<file path="config.mk">
export PLATFORM = asap7
export DESIGN_NAME = io_hex_display_flat
export DESIGN_NICKNAME = d
export VERILOG_FILES = /design/src/rtl/io_hex_display_if.sv /design/src/rtl/io_hex_display.sv /design/src/flat_wrapper.sv
export SDC_FILE = /design/constraint.sdc
export NUM_CORES = 1
export LEC_CHECK = 0
export BUFFER_PORTS_ARGS = -buffer_cell BUFx2_ASAP7_75t_R
export CAP_MARGIN = 5
export CORE_UTILIZATION = 51
export CORNER = BC
export CTS_CLUSTER_SIZE = 16
export DETAILED_ROUTE_END_ITERATION = 16
export PLACE_DENSITY = 0.78
export SYNTH_ARGS = -nofsm -noshare
export SYNTH_HDL_FRONTEND = slang
export SYNTH_SLANG_ARGS = --single-unit
export TNS_END_PERCENT = 100
</file>
<file path="constraint.sdc">
# times in ps, capacitances in fF
create_clock -name clock -period 200 [get_ports clock]
set_input_delay 40 -clock clock [delete_from_list [all_inputs] [get_ports clock]]
set_output_delay 40 -clock clock [all_outputs]
set_load 1 [all_outputs]
</file>
<file path="src/rtl/io_hex_display_if.sv">
// Bundle between the CPU output-port bank and the 7-segment display block.
// The master owns the out_port values; the slave owns the hex/status outputs.
interface io_hex_display_if;
    logic [31:0] out_port0;
    logic [31:0] out_port1;
    logic [31:0] out_port2;
    logic [6:0]  hex0;
    logic [6:0]  hex1;
    logic [6:0]  hex2;
    logic [6:0]  hex3;
    logic [6:0]  hex4;
    logic [6:0]  hex5;
    logic        busy;
    logic        frame_done;

    modport master (
        output out_port0, out_port1, out_port2,
        input  hex0, hex1, hex2, hex3, hex4, hex5, busy, frame_done
    );

    modport slave (
        input  out_port0, out_port1, out_port2,
        output hex0, hex1, hex2, hex3, hex4, hex5, busy, frame_done
    );
endinterface

</file>
<file path="src/rtl/io_hex_display.sv">
// Shows out_port0..2 as two decimal digits each (7-seg, active-low); values >99 show "--". HEX_LZB_EN blanks a leading zero.
// Latency: a port's pair updates BIN_W+2 cycles after its LOAD; a frame is REFRESH_DIV + 3*(BIN_W+2) cycles.
// No backpressure: inputs are sampled only in LOAD, and the display never stalls the CPU.
module io_hex_display #(
    parameter int REFRESH_DIV = 1000,
    parameter int BIN_W       = 7
) (
    input  logic             clock,
    input  logic             resetn,
    io_hex_display_if.slave  io
);

    localparam int WC_W = (REFRESH_DIV > 1) ? $clog2(REFRESH_DIV) : 1;
    localparam int SC_W = (BIN_W > 1) ? $clog2(BIN_W) : 1;
    localparam logic [6:0] SEG_BLANK = 7'h7F;
    localparam logic [6:0] SEG_DASH  = 7'h3F;

    typedef enum logic [1:0] {
        ST_WAIT,
        ST_LOAD,
        ST_SHIFT,
        ST_COMMIT
    } state_t;

    state_t            state_q, state_d;
    logic [WC_W-1:0]   wcnt_q, wcnt_d;
    logic [SC_W-1:0]   scnt_q, scnt_d;
    logic [1:0]        sel_q, sel_d;
    logic [31:0]       shadow_q, shadow_d;
    logic [BIN_W-1:0]  bin_q, bin_d;
    logic [7:0]        bcd_q, bcd_d;
    logic [6:0]        hex_q [0:5];
    logic [6:0]        hex_d [0:5];
    logic              frame_done_q, frame_done_d;

    logic [31:0]       port_sel;
    logic              ovf;
    logic [6:0]        seg_tens, seg_ones;
    logic [7+BIN_W:0]  shv;

    function automatic logic [6:0] seg7(input logic [3:0] d);
        logic [6:0] s;
        case (d)
            4'd0:    s = 7'h40;
            4'd1:    s = 7'h79;
            4'd2:    s = 7'h24;
            4'd3:    s = 7'h30;
            4'd4:    s = 7'h19;
            4'd5:    s = 7'h12;
            4'd6:    s = 7'h02;
            4'd7:    s = 7'h78;
            4'd8:    s = 7'h00;
            4'd9:    s = 7'h10;
            default: s = SEG_BLANK;
        endcase
        return s;
    endfunction

    // Double-dabble correction applied to each BCD nibble before the shift.
    function automatic logic [7:0] dd_adj(input logic [7:0] b);
        logic [7:0] r;
        r = b;
        if (r[3:0] >= 4'd5) r[3:0] = r[3:0] + 4'd3;
        if (r[7:4] >= 4'd5) r[7:4] = r[7:4] + 4'd3;
        return r;
    endfunction

    always_comb begin
        case (sel_q)
            2'd0:    port_sel = io.out_port0;
            2'd1:    port_sel = io.out_port1;
            default: port_sel = io.out_port2;
        endcase
    end

    // Overflow judged on the full 32-bit shadow so upper bits cannot alias into 0..99.
    assign ovf = (shadow_q > 32'd99);
    assign shv = {dd_adj(bcd_q), bin_q} << 1;

    always_comb begin
        seg_ones = seg7(bcd_q[3:0]);
`ifdef HEX_LZB_EN
        seg_tens = (bcd_q[7:4] == 4'd0) ? SEG_BLANK : seg7(bcd_q[7:4]);
`else
        seg_tens = seg7(bcd_q[7:4]);
`endif
        if (ovf) begin
            seg_ones = SEG_DASH;
            seg_tens = SEG_DASH;
        end
    end

    always_comb begin
        state_d      = state_q;
        wcnt_d       = wcnt_q;
        scnt_d       = scnt_q;
        sel_d        = sel_q;
        shadow_d     = shadow_q;
        bin_d        = bin_q;
        bcd_d        = bcd_q;
        hex_d        = hex_q;
        frame_done_d = 1'b0;

        case (state_q)
            ST_WAIT: begin
                if (wcnt_q == WC_W'(REFRESH_DIV - 1)) begin
                    wcnt_d  = '0;
                    sel_d   = 2'd0;
                    state_d = ST_LOAD;
                end else begin
                    wcnt_d = wcnt_q + 1'b1;
                end
            end
            ST_LOAD: begin
                shadow_d = port_sel;
                bin_d    = port_sel[BIN_W-1:0];
                bcd_d    = '0;
                scnt_d   = '0;
                state_d  = ST_SHIFT;
            end
            ST_SHIFT: begin
                bcd_d = shv[7+BIN_W:BIN_W];
                bin_d = shv[BIN_W-1:0];
                if (scnt_q == SC_W'(BIN_W - 1)) begin
                    state_d = ST_COMMIT;
                end else begin
                    scnt_d = scnt_q + 1'b1;
                end
            end
            ST_COMMIT: begin
                case (sel_q)
                    2'd0: begin
                        hex_d[1] = seg_tens;
                        hex_d[0] = seg_ones;
                    end
                    2'd1: begin
                        hex_d[3] = seg_tens;
                        hex_d[2] = seg_ones;
                    end
                    default: begin
                        hex_d[5] = seg_tens;
                        hex_d[4] = seg_ones;
                    end
                endcase
                if (sel_q == 2'd2) begin
                    sel_d        = 2'd0;
                    wcnt_d       = '0;
                    frame_done_d = 1'b1;
                    state_d      = ST_WAIT;
                end else begin
                    sel_d   = sel_q + 2'd1;
                    state_d = ST_LOAD;
                end
            end
            default: state_d = ST_WAIT;
        endcase
    end

    always_ff @(posedge clock or negedge resetn) begin
        if (!resetn) begin
            state_q      <= ST_WAIT;
            wcnt_q       <= '0;
            scnt_q       <= '0;
            sel_q        <= 2'd0;
            shadow_q     <= '0;
            bin_q        <= '0;
            bcd_q        <= '0;
            frame_done_q <= 1'b0;
            for (int i = 0; i < 6; i++) hex_q[i] <= SEG_BLANK;
        end else begin
            state_q      <= state_d;
            wcnt_q       <= wcnt_d;
            scnt_q       <= scnt_d;
            sel_q        <= sel_d;
            shadow_q     <= shadow_d;
            bin_q        <= bin_d;
            bcd_q        <= bcd_d;
            frame_done_q <= frame_done_d;
            for (int i = 0; i < 6; i++) hex_q[i] <= hex_d[i];
        end
    end

    assign io.hex0       = hex_q[0];
    assign io.hex1       = hex_q[1];
    assign io.hex2       = hex_q[2];
    assign io.hex3       = hex_q[3];
    assign io.hex4       = hex_q[4];
    assign io.hex5       = hex_q[5];
    assign io.busy       = (state_q != ST_WAIT);
    assign io.frame_done = frame_done_q;

endmodule

</file>
<file path="src/flat_wrapper.sv">
// flat-port wrapper written by rule: the top's interface ports become plain ports
module io_hex_display_flat 
#(
    parameter int REFRESH_DIV = 1000,
    parameter int BIN_W       = 7
)
  (clock, resetn, io_out_port0, io_out_port1, io_out_port2, io_hex0, io_hex1, io_hex2, io_hex3, io_hex4, io_hex5, io_busy, io_frame_done);
  io_hex_display_if io_i ();
  input  logic clock;
  input  logic resetn;
  input wire logic [$bits(io_i.out_port0)-1:0] io_out_port0;
  input wire logic [$bits(io_i.out_port1)-1:0] io_out_port1;
  input wire logic [$bits(io_i.out_port2)-1:0] io_out_port2;
  output wire logic [$bits(io_i.hex0)-1:0] io_hex0;
  output wire logic [$bits(io_i.hex1)-1:0] io_hex1;
  output wire logic [$bits(io_i.hex2)-1:0] io_hex2;
  output wire logic [$bits(io_i.hex3)-1:0] io_hex3;
  output wire logic [$bits(io_i.hex4)-1:0] io_hex4;
  output wire logic [$bits(io_i.hex5)-1:0] io_hex5;
  output wire logic [$bits(io_i.busy)-1:0] io_busy;
  output wire logic [$bits(io_i.frame_done)-1:0] io_frame_done;
  assign io_i.out_port0 = io_out_port0;
  assign io_i.out_port1 = io_out_port1;
  assign io_i.out_port2 = io_out_port2;
  assign io_hex0 = io_i.hex0;
  assign io_hex1 = io_i.hex1;
  assign io_hex2 = io_i.hex2;
  assign io_hex3 = io_i.hex3;
  assign io_hex4 = io_i.hex4;
  assign io_hex5 = io_i.hex5;
  assign io_busy = io_i.busy;
  assign io_frame_done = io_i.frame_done;
  io_hex_display #(.REFRESH_DIV(REFRESH_DIV), .BIN_W(BIN_W)) u_core (.clock(clock), .resetn(resetn), .io(io_i));
endmodule
</file>
==> flow_metrics.py, run 1 <==
metrics = {
    "setup_path": {
        "cp.depth": 3,
        "cp-startpoint": "u_core.state_q[1]",
        "r2r_path_start": "u_core.state_q[1]",
        "rrSetupSlack_ps": 6,
        "timing.critical_path.required_ps": 160,
        "crit_type": "flip-flop to output pin",
        "timing.critical_path.slowest_cell_delay_ps": 53,
        "timing.critical_path.from_type": "flip-flop",
        "number_of_buffer_and_inverter_instances_along_the_worst_setup_path": 2,
        "worstPathCellList": "AND2x4 -> INVx5 -> BUFx2",
        "endpoint_kind": "output pin",
        "crit_arrival_ps": 155,
        "critical_path.max_fanout": 10,
        "crit_end": "io_busy",
        "ff2ff_path_depth": 6,
        "cpLargestDelayFamily": "flip-flops",
        "regToRegEndpoint": "u_core.io.hex3[0]",
        "slowest_cell_on_crit_path": "DFFASRHQNx1_ASAP7_75t_R",
    },
    "clock_tree": {
        "clock_network_latency_to_the_later_pin_of_the_worst_skew_pair_ps": 50,
        "cts.reportedPaths.clkPinSlew_ps": 22,
        "clock_tree_from_tritoncts": "built",
        "cts_root_buffer": "BUFx4_ASAP7_75t_R",
        "ctsHtreeMaxLevel": 3,
        "cts_max_path_buffers": 2,
        "cts.sink_count": 105,
        "tritoncts.num_buffers": 9,
    },
    "finish": {
        "layout.filler_cells": 982,
        "multiInputGateArea_um2": 45.3,
        "finalNetCount": 1033,
        "sequential_standard_cell_area_um2": 39.8,
        "final_layout_size_suffix_gt1_frac": 0.390,
        "antenna_cells_inserted": 0,
        "synthToLayoutAreaGrowth_pct": 20.9,
    },
    "floorplan": {
        "core.rowCount": 49,
        "die_area_um2": 242,
        "fp.dieH_um": 15.5,
        "initial_core_util": 0.524,
        "die_w_um": 15.5,
        "floorplan.core_area_um2": 179,
        "num_io_pins": 142,
    },
    "timing": {
        "setup_violations": 0,
        "finalMaxSlewViolations": 0,
        "remaining_max_slew_budget_at_the_tightest_pin": 0.676,
        "fmax_mhz": 5140,
        "period_minus_slack_ps": 195,
        "setup_ws_ps": 5.31,
        "max_slew.worst_pin.slew_ps": 104,
        "timing.clock.skew_ps": 3.91,
        "min_period_over_period": 0.973,
        "timing.setup.tns_ps": 0,
        "report.final.hold_viol_count": 0,
        "rsz0062_at_grt": "no",
    },
    "power_and_ir_drop": {
        "power_per_cell_area_mw_per_mm2": 9020,
        "irDropWorstVdd_v": 0.00370,
        "leakage_component_of_the_power_nw": 66.3,
    },
    "synth": {
        "main_flop_type_after_synthesis": "DFFASRHQNx1_ASAP7_75t_R",
        "synth.largest_area_cell": "DFFASRHQNx1_ASAP7_75t_R",
        "yosysMostFrequentCell": "DFFASRHQNx1_ASAP7_75t_R",
        "synth.cell_area_um2": 93.5,
        "postSynthCellCount": 686,
        "synth.yosys.seq_area_share": 0.426,
        "synth_area_per_cell_um2": 0.136,
        "synth.top_cells.by_area": "DFFASRHQNx1_ASAP7_75t_R (43%), AO21x1_ASAP7_75t_R (8.0%), AND2x2_ASAP7_75t_R (5.6%), OA211x2_ASAP7_75t_R (4.7%), INVx1_ASAP7_75t_R (4.7%)",
        "synth_largest_type_area_fraction": 0.426,
        "yosys_warnings": 1,
        "yosysUniqueCellTypes": 39,
        "postSynth.asyncResetShare": 1.00,
        "yosys_reg_bits": 105,
        "synth_commonest_cells": "DFFASRHQNx1_ASAP7_75t_R (105), INVx1_ASAP7_75t_R (101), AO21x1_ASAP7_75t_R (86), AND2x2_ASAP7_75t_R (60)",
    },
    "detailed_routing": {
        "drtPass1Iterations": 4,
        "detail-route-antenna-nets": 0,
        "vias": 6974,
        "route.final.wire_length_um": 1890,
        "route.layer.m2.wl_um": 701,
        "routed-wl-m3_um": 878,
        "remaining_drc_errors": 0,
        "wl_per_cell_um": 1.82,
        "m4WireLength_um": 246,
        "drt-vias-per-instance": 6.73,
        "first_iter_violations": 189,
    },
    "placed_design": {
        "place_hpwl_um": 1460,
        "gpl.final_weighted_congestion": 0.571,
        "portBuffers": 141,
        "preCtsSetupSlack_ps": 4.13,
    },
    "hold_path": {
        "worstHoldPathType": "primary input to async pin",
    },
    "global_route": {
        "grt-ovfl-total": 0,
        "track_usage": 0.0948,
        "wire_length_of_the_first_global_routing_pass_um": 3040,
        "largest_net_degree_at_the_start_of_global_routing": 49,
        "first_global_vias": 6311,
    },
    "job": {
        "cap_violations": 0,
    },
    "run_status": {
        "outcome": "finished clean",
    },
}
-- sequential cells by signal (all words and copies together) (netlist names) --
signal,count
u_core.scnt_q,3
u_core.io.hex5,7
u_core.io.hex4,7
u_core.io.hex1,7
u_core.state_q,2
u_core.io.frame_done,1
u_core.io.hex3,7
u_core.shadow_q,30
u_core.io.hex0,7
u_core.io.hex2,7
u_core.bcd_q,8
u_core.bin_q,7
u_core.wcnt_q,10
u_core.sel_q,2
-- metrics by stage --
step / utilization / total power [W] / cells / hold slack, ps / area, um2
finish: 0.633 / 0.00102 / 1037 / 6.00 / 113
global route: 0.633 / 0.00105 / 1037 / 5.49 / 113
CTS: 0.632 / 0.00102 / 1035 / 5.25 / 113
detailed placement: 0.621 / 0.000574 / 1019 / 38.6 / 111
global placement: 0.621 / 0.000574 / 1019 / 38.4 / 111
floorplan: - / 0.000510 / 790 / 14.2 / 98.1
-- layout make-up --
| type | instances | area share |
|---|---|---|
| tie | 105 | 0.0406 |
| inverter | 102 | 0.0400 |
| tap | 98 | 0.0253 |
| timing repair buffer | 181 | 0.125 |
| clock buffer | 14 | 0.0151 |
| multi-input combinational | 431 | 0.401 |
| sequential | 105 | 0.352 |
| clock inverter | 1 | 0.000774 |
-- how the worst min path moves through the flow --
stage / end / slack, ps
floorplan: u_core.io.hex0[0] / 14
global placement: u_core.shadow_q[2] / 38
detailed placement: u_core.io.hex2[2] / 39
CTS: u_core.io.hex5[1] / 5
global route: u_core.io.hex5[1] / 5
finish: u_core.io.hex5[1] / 6
-- cell usage in the layout, fill, tap and decap left out, types with 2 or more instances in the layout --
master / netlist / layout
OR5x1_ASAP7_75t_R: 2 / 2
AO32x1_ASAP7_75t_R: 4 / 4
OR2x2_ASAP7_75t_R: 32 / 32
NOR3x1_ASAP7_75t_R: 2 / 2
AO21x1_ASAP7_75t_R: 86 / 86
OA211x2_ASAP7_75t_R: 38 / 38
OA31x2_ASAP7_75t_R: 9 / 9
NOR2x1_ASAP7_75t_R: 15 / 15
AND3x1_ASAP7_75t_R: 20 / 20
XNOR2x2_ASAP7_75t_R: 4 / 4
INVx1_ASAP7_75t_R: 101 / 101
AOI221x1_ASAP7_75t_R: 5 / 5
AO22x1_ASAP7_75t_R: 3 / 3
TIEHIx1_ASAP7_75t_R: 1 / 105
BUFx12_ASAP7_75t_R: 0 / 2
OR4x1_ASAP7_75t_R: 8 / 8
AND4x1_ASAP7_75t_R: 17 / 16
AOI22x1_ASAP7_75t_R: 15 / 15
DFFASRHQNx1_ASAP7_75t_R: 105 / 105
OAI21x1_ASAP7_75t_R: 9 / 9
OR3x1_ASAP7_75t_R: 22 / 21
BUFx3_ASAP7_75t_R: 2 / 32
AND5x1_ASAP7_75t_R: 6 / 6
OA21x2_ASAP7_75t_R: 17 / 17
AO221x1_ASAP7_75t_R: 5 / 5
NAND2x1_ASAP7_75t_R: 23 / 23
AO31x2_ASAP7_75t_R: 2 / 2
AND2x2_ASAP7_75t_R: 60 / 59
BUFx4_ASAP7_75t_R: 0 / 9
BUFx2_ASAP7_75t_R: 38 / 144
BUFx6f_ASAP7_75t_R: 6 / 7
AND2x4_ASAP7_75t_R: 1 / 2
AOI21x1_ASAP7_75t_R: 19 / 19
NAND3x1_ASAP7_75t_R: 2 / 2
-- metal layers --
metal | global-route usage | vias to the layer above | share of wire
M4 | 0.0401 | 54 | 0.13
M7 | 0 | - | 0
M1 | - | 2742 | -
M2 | 0.224 | 3698 | 0.37
M6 | 0 | 0 | 0
M5 | 0.0270 | 0 | 0.032
M3 | 0.177 | 480 | 0.47
-- logic make-up after synthesis --
logic type,synth area share
compound gates,0.267
simple gates,0.210
buf+inv,0.0904
flops,0.426
xor+xnor,0.00686
other cells,0.000468
-- where the power goes --
group	internal (W)	total, W	switching (W)	leakage [nW]
clock	0.000214	0.000460	0.000247	1.45
combinational	0.0000542	0.000107	0.0000525	54.0
sequential	0.000453	0.000453	0	10.8
total	0.000721	0.00102	0.000299	66.3
-- repair_timing --
action,CTS,global route
gates resized for setup,0,3
endpoints found under the setup margin,0,16
hold endpoints to repair,8,0
hold buffers,1,0
setup buffers,0,2
Power figures use the tool's default switching activity.
==> inputs of run 2 (changes only) <==
ABC_AREA = 1   (was not set)
PLACE_DENSITY = 0.79   (was 0.78)
==> run 2 against run 1 <==
Non-clock buffer count is 10 lower. Clock skew is 0.26 ps lower. Sequential cell count stayed put. Worst setup slack better by 1.9 ps. Worst hold slack worse by 1.5 ps. Sequential power hardly changed. Critical path type unchanged. Largest cell class unchanged. Largest power group is now registers.
==> flow_metrics.py, run 2 <==
metrics = {
    "detailed_routing": {
        "first_iter_violations": 121,
        "vias": 6349,
        "route.final.wire_length_um": 1730,
        "drt-vias-per-instance": 6.50,
        "wl_per_cell_um": 1.77,
        "remaining_drc_errors": 0,
        "drtPass1Iterations": 3,
        "detail-route-antenna-nets": 0,
    },
    "synth": {
        "synth_commonest_cells": "DFFASRHQNx1_ASAP7_75t_R (105), NOR2x1_ASAP7_75t_R (81), INVx1_ASAP7_75t_R (74), AO21x1_ASAP7_75t_R (71), NAND2x1_ASAP7_75t_R (60)",
        "synth_area_per_cell_um2": 0.143,
        "yosys_reg_bits": 105,
        "postSynthCellCount": 619,
        "synth_largest_type_area_fraction": 0.451,
        "yosys_warnings": 1,
        "yosysUniqueCellTypes": 35,
        "postSynth.asyncResetShare": 1.00,
        "synth.cell_area_um2": 88.2,
        "synth.yosys.seq_area_share": 0.451,
        "synth.largest_area_cell": "DFFASRHQNx1_ASAP7_75t_R",
        "synth.top_cells.by_area": "DFFASRHQNx1_ASAP7_75t_R (45%), NOR2x1_ASAP7_75t_R (8.0%), AO21x1_ASAP7_75t_R (7.0%), AOI21x1_ASAP7_75t_R (5.9%), NAND2x1_ASAP7_75t_R (5.9%)",
        "yosysMostFrequentCell": "DFFASRHQNx1_ASAP7_75t_R",
        "main_flop_type_after_synthesis": "DFFASRHQNx1_ASAP7_75t_R",
    },
    "floorplan": {
        "die_w_um": 15.2,
        "floorplan.core_area_um2": 170,
        "num_io_pins": 142,
        "fp.dieH_um": 15.2,
        "core.rowCount": 48,
        "initial_core_util": 0.519,
        "die_area_um2": 230,
    },
    "hold_path": {
        "worstHoldPathType": "primary input to async pin",
    },
    "setup_path": {
        "rrSetupSlack_ps": 10,
        "slowest_cell_on_crit_path": "DFFASRHQNx1_ASAP7_75t_R",
        "crit_arrival_ps": 153,
        "number_of_buffer_and_inverter_instances_along_the_worst_setup_path": 3,
        "timing.critical_path.from_type": "flip-flop",
        "timing.critical_path.required_ps": 160,
        "crit_type": "flip-flop to output pin",
        "cpLargestDelayFamily": "buffers and inverters",
        "ff2ff_path_depth": 6,
        "crit_top_cell": "BUFx3_ASAP7_75t_R",
        "worstPathCellList": "BUFx3 -> NAND2x2 -> BUFx3 -> BUFx2",
        "r2r_path_start": "u_core.state_q[1]",
        "endpoint_kind": "output pin",
        "timing.critical_path.slowest_cell_delay_ps": 45,
        "regToRegEndpoint": "u_core.shadow_q[12]",
        "critical_path.max_fanout": 3,
    },
    "timing": {
        "timing.setup.tns_ps": 0,
        "period_minus_slack_ps": 193,
        "report.final.hold_viol_count": 0,
        "fmax_mhz": 5190,
        "timing.clock.skew_ps": 3.64,
        "min_period_over_period": 0.964,
        "rsz0062_at_grt": "no",
        "finalMaxSlewViolations": 0,
        "max_slew.worst_pin.slew_ps": 92.6,
        "remaining_max_slew_budget_at_the_tightest_pin": 0.711,
        "fin_hold_ws_ps": 4.45,
        "setup_violations": 0,
    },
    "clock_tree": {
        "cts.reportedPaths.clkPinSlew_ps": 21,
        "tritoncts.num_buffers": 9,
        "cts.sink_count": 105,
        "clock_network_latency_to_the_later_pin_of_the_worst_skew_pair_ps": 50,
        "clock_tree_from_tritoncts": "built",
        "cts_root_buffer": "BUFx4_ASAP7_75t_R",
        "cts_max_path_buffers": 2,
        "ctsHtreeMaxLevel": 3,
    },
    "global_route": {
        "largest_net_degree_at_the_start_of_global_routing": 56,
        "track_usage": 0.0951,
        "first_global_vias": 6128,
        "grt-ovfl-total": 0,
        "wire_length_of_the_first_global_routing_pass_um": 2880,
    },
    "job": {
        "cap_violations": 0,
    },
    "finish": {
        "largestRegisters": "u_core.shadow_q (30), u_core.wcnt_q (10), u_core.bcd_q (8)",
        "antenna_cells_inserted": 0,
        "synthToLayoutAreaGrowth_pct": 22.7,
        "final_layout_size_suffix_gt1_frac": 0.277,
        "regMostFlops": "u_core.shadow_q",
        "finalNetCount": 974,
        "layout.cells.most_common": "BUFx2_ASAP7_75t_R",
        "layout.cells.most_common_list": "BUFx2_ASAP7_75t_R (145), DFFASRHQNx1_ASAP7_75t_R (105), TIEHIx1_ASAP7_75t_R (105)",
        "largest_register_ffs": 30,
    },
    "run_status": {
        "outcome": "finished clean",
    },
    "placed_design": {
        "portBuffers": 141,
        "place_hpwl_um": 1390,
        "gpl.final_weighted_congestion": 0.587,
    },
    "power_and_ir_drop": {
        "power_per_cell_area_mw_per_mm2": 8920,
        "irDropWorstVdd_v": 0.00389,
        "leakage_component_of_the_power_nw": 55.2,
        "fin_total_pwr_w": 0.000966,
    },
}
==> run 2: worst max path at each step <==
| stage | endpoint | start | slack, ps | depth (start not counted) |
|---|---|---|---|---|
| floorplan | u_core.wcnt_q[7] | u_core.state_q[0] | 16 | 6 |
| global placement | u_core.io.hex0[2] | u_core.shadow_q[25] | 24 | 8 |
| detailed placement | u_core.io.hex1[3] | u_core.bcd_q[6] | 21 | 6 |
| CTS | io_busy | u_core.state_q[0] | 0.03 | 4 |
| global route | io_busy | u_core.state_q[0] | 2 | 4 |
| finish | io_busy | u_core.state_q[0] | 7 | 4 |
==> run 2: kinds of logic (layout without fill, tap and decap cells) <==
group           Yosys count  count (layout)  share of synthesized area
simple gates            201             201                      0.220
flops                   105             105                      0.451
xor+xnor                  7               7                     0.0127
buf+inv                 107             265                     0.0659
fa+ha+maj                 1               1                    0.00149
compound gates          197             197                      0.249
other cells               1             105                   0.000496
==> run 2: cell type report <==
type,count,area [um2]
fillers,864,61.8
multi-input cells,406,42.7
flip-flops and latches,105,39.8
repair buffers,171,13.3
tie cells,105,4.59
inverters,78,3.50
well taps,96,2.80
clock buffers,14,1.39
clock inverters,2,0.160
==> run 2: report_power, final <==
group / internal [W] / total [W] / switching [W]
Clock: 0.000162 / 0.000409 / 0.000247
Sequential: 0.000455 / 0.000455 / 0
Combinational: 0.0000491 / 0.000101 / 0.0000523
==> run 2: stage by stage <==
stage                     utilization  setup slack [ps]  cells  cell area [um2]
after global placement          0.625              24.0    956              106
after floorplan                     -              15.8    723             92.8
after CTS                       0.635            0.0273    975              108
final                           0.636              7.25    977              108
after global routing            0.636              1.61    977              108
after detailed placement        0.625              21.1    956              106
==> run 2: worst reg2reg max path: stages (launching register included) <==
cell                     delay (ps)
DFFASRHQNx1_ASAP7_75t_R          52
BUFx3_ASAP7_75t_R                22
INVx1_ASAP7_75t_R                12
NOR2x2_ASAP7_75t_R               15
BUFx6f_ASAP7_75t_R               25
NOR2x1_ASAP7_75t_R               39
AO21x1_ASAP7_75t_R               14
==> run 2: metal layers <==
metal | track usage | routed length (um) | vias to the layer above
M2 | 0.208 | 609 | 3451
M3 | 0.192 | 861 | 393
M6 | 0 | 0 | 0
M5 | 0.0284 | 52 | 0
M7 | 0 | 0 | -
M1 | - | - | 2451
M4 | 0.0385 | 209 | 54
==> run 2: repair_timing <==
action,in CTS,in global routing
endpoints found under the setup margin,1,1
setup buffers,2,2
pin swaps,0,0
hold endpoints to repair,6,0
cloned,0,0
hold buffers,1,0
resized for setup,0,1
==> inputs of run 3 (changes only) <==
clock period = 155 ps   (was 200 ps; I/O delays follow)
==> run 3 against run 2 <==
The flow now finishes with violations (negative setup slack). Clock power rose by 53%. Power rose by 40%. Clock skew is 0.070 ps lower. Critical path type is now flip-flop to flip-flop. Combinational power up 38%. Count of clock-buffer cells in the layout fell by 1. Critical endpoint is now u_core.io.hex3[2]. Sequential cell count did not move. First-iteration DRC count is 18% higher. Non-clock buffer count rose by 139. Utilization grew 12 points.
==> flow_metrics.py, run 3 (synthesis gave the netlist of run 2 again) <==
metrics = {
    "timing": {
        "max_slew.worst_pin.slew_ps": 62.1,
        "report.final.hold_viol_count": 0,
        "timing.clock.skew_ps": 3.57,
        "finalMaxSlewViolations": 0,
        "fmax_mhz": 5390,
        "min_period_over_period": 1.20,
        "remaining_max_slew_budget_at_the_tightest_pin": 0.806,
        "setup_ws_ps": -30.4,
        "setup_violations": 102,
        "rsz0062_at_grt": "yes",
        "period_minus_slack_ps": 185,
        "timing.setup.tns_ps": -1771,
    },
    "finish": {
        "final_util": 0.760,
        "final_layout_size_suffix_gt1_frac": 0.449,
        "layout.filler_cells": 721,
        "layout.cells.most_common": "BUFx2_ASAP7_75t_R",
        "layout.cells.most_common_list": "BUFx2_ASAP7_75t_R (133), BUFx3_ASAP7_75t_R (128), DFFASRHQNx1_ASAP7_75t_R (105), TIEHIx1_ASAP7_75t_R (105), AO21x1_ASAP7_75t_R (66)",
        "sequential_standard_cell_area_um2": 39.8,
        "finalNetCount": 1114,
        "largestRegisters": "u_core.shadow_q (30), u_core.wcnt_q (10), u_core.bcd_q (8)",
        "largest_register_ffs": 30,
        "multiInputGateArea_um2": 46.6,
        "antenna_cells_inserted": 0,
        "regMostFlops": "u_core.shadow_q",
        "instances_no_fill": 1117,
        "synthToLayoutAreaGrowth_pct": 46.4,
    },
    "placed_design": {
        "place_hpwl_um": 1480,
        "portBuffers": 141,
        "preCtsSetupSlack_ps": -23.5,
        "gpl.final_weighted_congestion": 0.576,
        "cells_after_dpl": 1040,
    },
    "floorplan": {
        "floorplan.core_area_um2": 170,
        "num_io_pins": 142,
        "initial_core_util": 0.519,
        "die_w_um": 15.2,
        "fp.dieH_um": 15.2,
        "die_area_um2": 230,
        "core.rowCount": 48,
    },
    "setup_path": {
        "crit_arrival_ps": 222,
        "timing.critical_path.from_type": "flip-flop",
        "critical_path.max_fanout": 6,
        "rrSetupSlack_ps": -30,
        "timing.critical_path.required_ps": 191,
        "crit_type": "flip-flop to flip-flop",
        "endpoint_kind": "flip-flop",
    },
    "detailed_routing": {
        "wl_per_cell_um": 1.85,
        "m4WireLength_um": 218,
        "drtPass1Iterations": 4,
        "routed-wl-m3_um": 1080,
        "detail-route-antenna-nets": 0,
        "route.final.wire_length_um": 2070,
        "route.layer.m2.wl_um": 678,
        "vias": 7173,
        "drt-vias-per-instance": 6.42,
        "remaining_drc_errors": 0,
        "first_iter_violations": 143,
    },
    "power_and_ir_drop": {
        "power_per_cell_area_mw_per_mm2": 10500,
        "leakage_component_of_the_power_nw": 85.5,
        "switchingPower_w": 0.000412,
        "p_clk_frac": 0.462,
        "irDropWorstVdd_v": 0.00470,
        "cell_internal_pwr_w": 0.000939,
        "share_comb_of_total_power": 0.103,
        "pwr-share-seq": 0.435,
        "switch_share": 0.305,
    },
    "run_status": {
        "violations": "negative setup slack",
        "outcome": "finished with violations",
    },
    "global_route": {
        "first_global_vias": 6846,
        "wire_length_of_the_first_global_routing_pass_um": 3190,
        "grt-ovfl-total": 0,
        "track_usage": 0.106,
        "largest_net_degree_at_the_start_of_global_routing": 49,
    },
    "job": {
        "cap_violations": 0,
    },
    "clock_tree": {
        "clock_tree_from_tritoncts": "built",
        "clock_network_latency_to_the_later_pin_of_the_worst_skew_pair_ps": 50,
        "cts_root_buffer": "BUFx4_ASAP7_75t_R",
        "ctsHtreeMaxLevel": 3,
        "cts.sink_count": 105,
        "tritoncts.num_buffers": 9,
        "cts_max_path_buffers": 2,
        "cts.reportedPaths.clkPinSlew_ps": 22,
    },
    "hold_path": {
        "worstHoldPathType": "primary input to flip-flop",
    },
}
run 3: cell types whose count changed in the layout (fill, tap and decap cells not counted), sizes merged:
cell,delta
BUF,+138
INV,+2
run 3: final timing paths:
kind	cells after the start	endpoint	start
setup / recovery	8	u_core.io.hex3[2]	u_core.shadow_q[26]
hold reg to reg	1	u_core.bcd_q[0]	u_core.bin_q[6]
setup reg to reg	8	u_core.io.hex3[2]	u_core.shadow_q[26]
hold / removal	3	u_core.shadow_q[18]	io_out_port2[18]
max in group asynchronous	3	u_core.io.hex3[6]	resetn
min in group asynchronous	3	u_core.io.frame_done	resetn
run 3: area by class of cell:
type | instances | area share
clock buffer | 13 | 0.0130
clock inverter | 3 | 0.00192
inverter | 78 | 0.0296
multi-input combinational | 406 | 0.361
sequential | 105 | 0.308
tap | 96 | 0.0217
tie | 105 | 0.0355
timing repair buffer | 310 | 0.229
timing repair inverter | 1 | 0.000564
run 3: critical path, stage by stage (launching register included):
cell and delay [ps]:
DFFASRHQNx1_ASAP7_75t_R 47, NAND2x1_ASAP7_75t_R 14, NOR2x1_ASAP7_75t_R 13, NAND2x1_ASAP7_75t_R 12, NOR2x1_ASAP7_75t_R 13, NAND2x2_ASAP7_75t_R 17
BUFx24_ASAP7_75t_R 23, NOR3x2_ASAP7_75t_R 15, AOI21x1_ASAP7_75t_R 11
run 3: through the flow:
step | hold slack, ps | area [um2] | power, W
3_5_place_dp | 39.4 | 116 | 0.000741
5_1_grt | 0.552 | 129 | 0.00139
2_1_floorplan | 5.21 | 94.8 | 0.000653
6_report | 3.69 | 129 | 0.00135
4_1_cts | 2.35 | 123 | 0.00135
3_3_place_gp | 38.6 | 116 | 0.000740
run 3: routing by layer:
metal,GRT usage,share of wire
M2,0.227,0.33
M3,0.221,0.52
M4,0.0336,0.11
M5,0.0354,0.043
M6,0,0
M7,0,0
run 3: timing repair:
| item | CTS | global route |
|---|---|---|
| endpoints found under the hold margin | 7 | 0 |
| hold buffers | 4 | 0 |
| endpoints found under the setup margin | 102 | 127 |
| setup buffers | 19 | 30 |
| pin swaps | 35 | 43 |
| cloned | 2 | 8 |
| gates resized for setup | 36 | 95 |
run 3: power groups by stage:
stage | Combinational, W | Clock [W] | Sequential [W]
6_report | 0.000139 | 0.000624 | 0.000587
5_1_grt | 0.000147 | 0.000658 | 0.000587
4_1_cts | 0.000136 | 0.000625 | 0.000587
3_5_place_dp | 0.000134 | 0 | 0.000608
3_3_place_gp | 0.000132 | 0 | 0.000608
2_1_floorplan | 0.0000449 | 0 | 0.000608
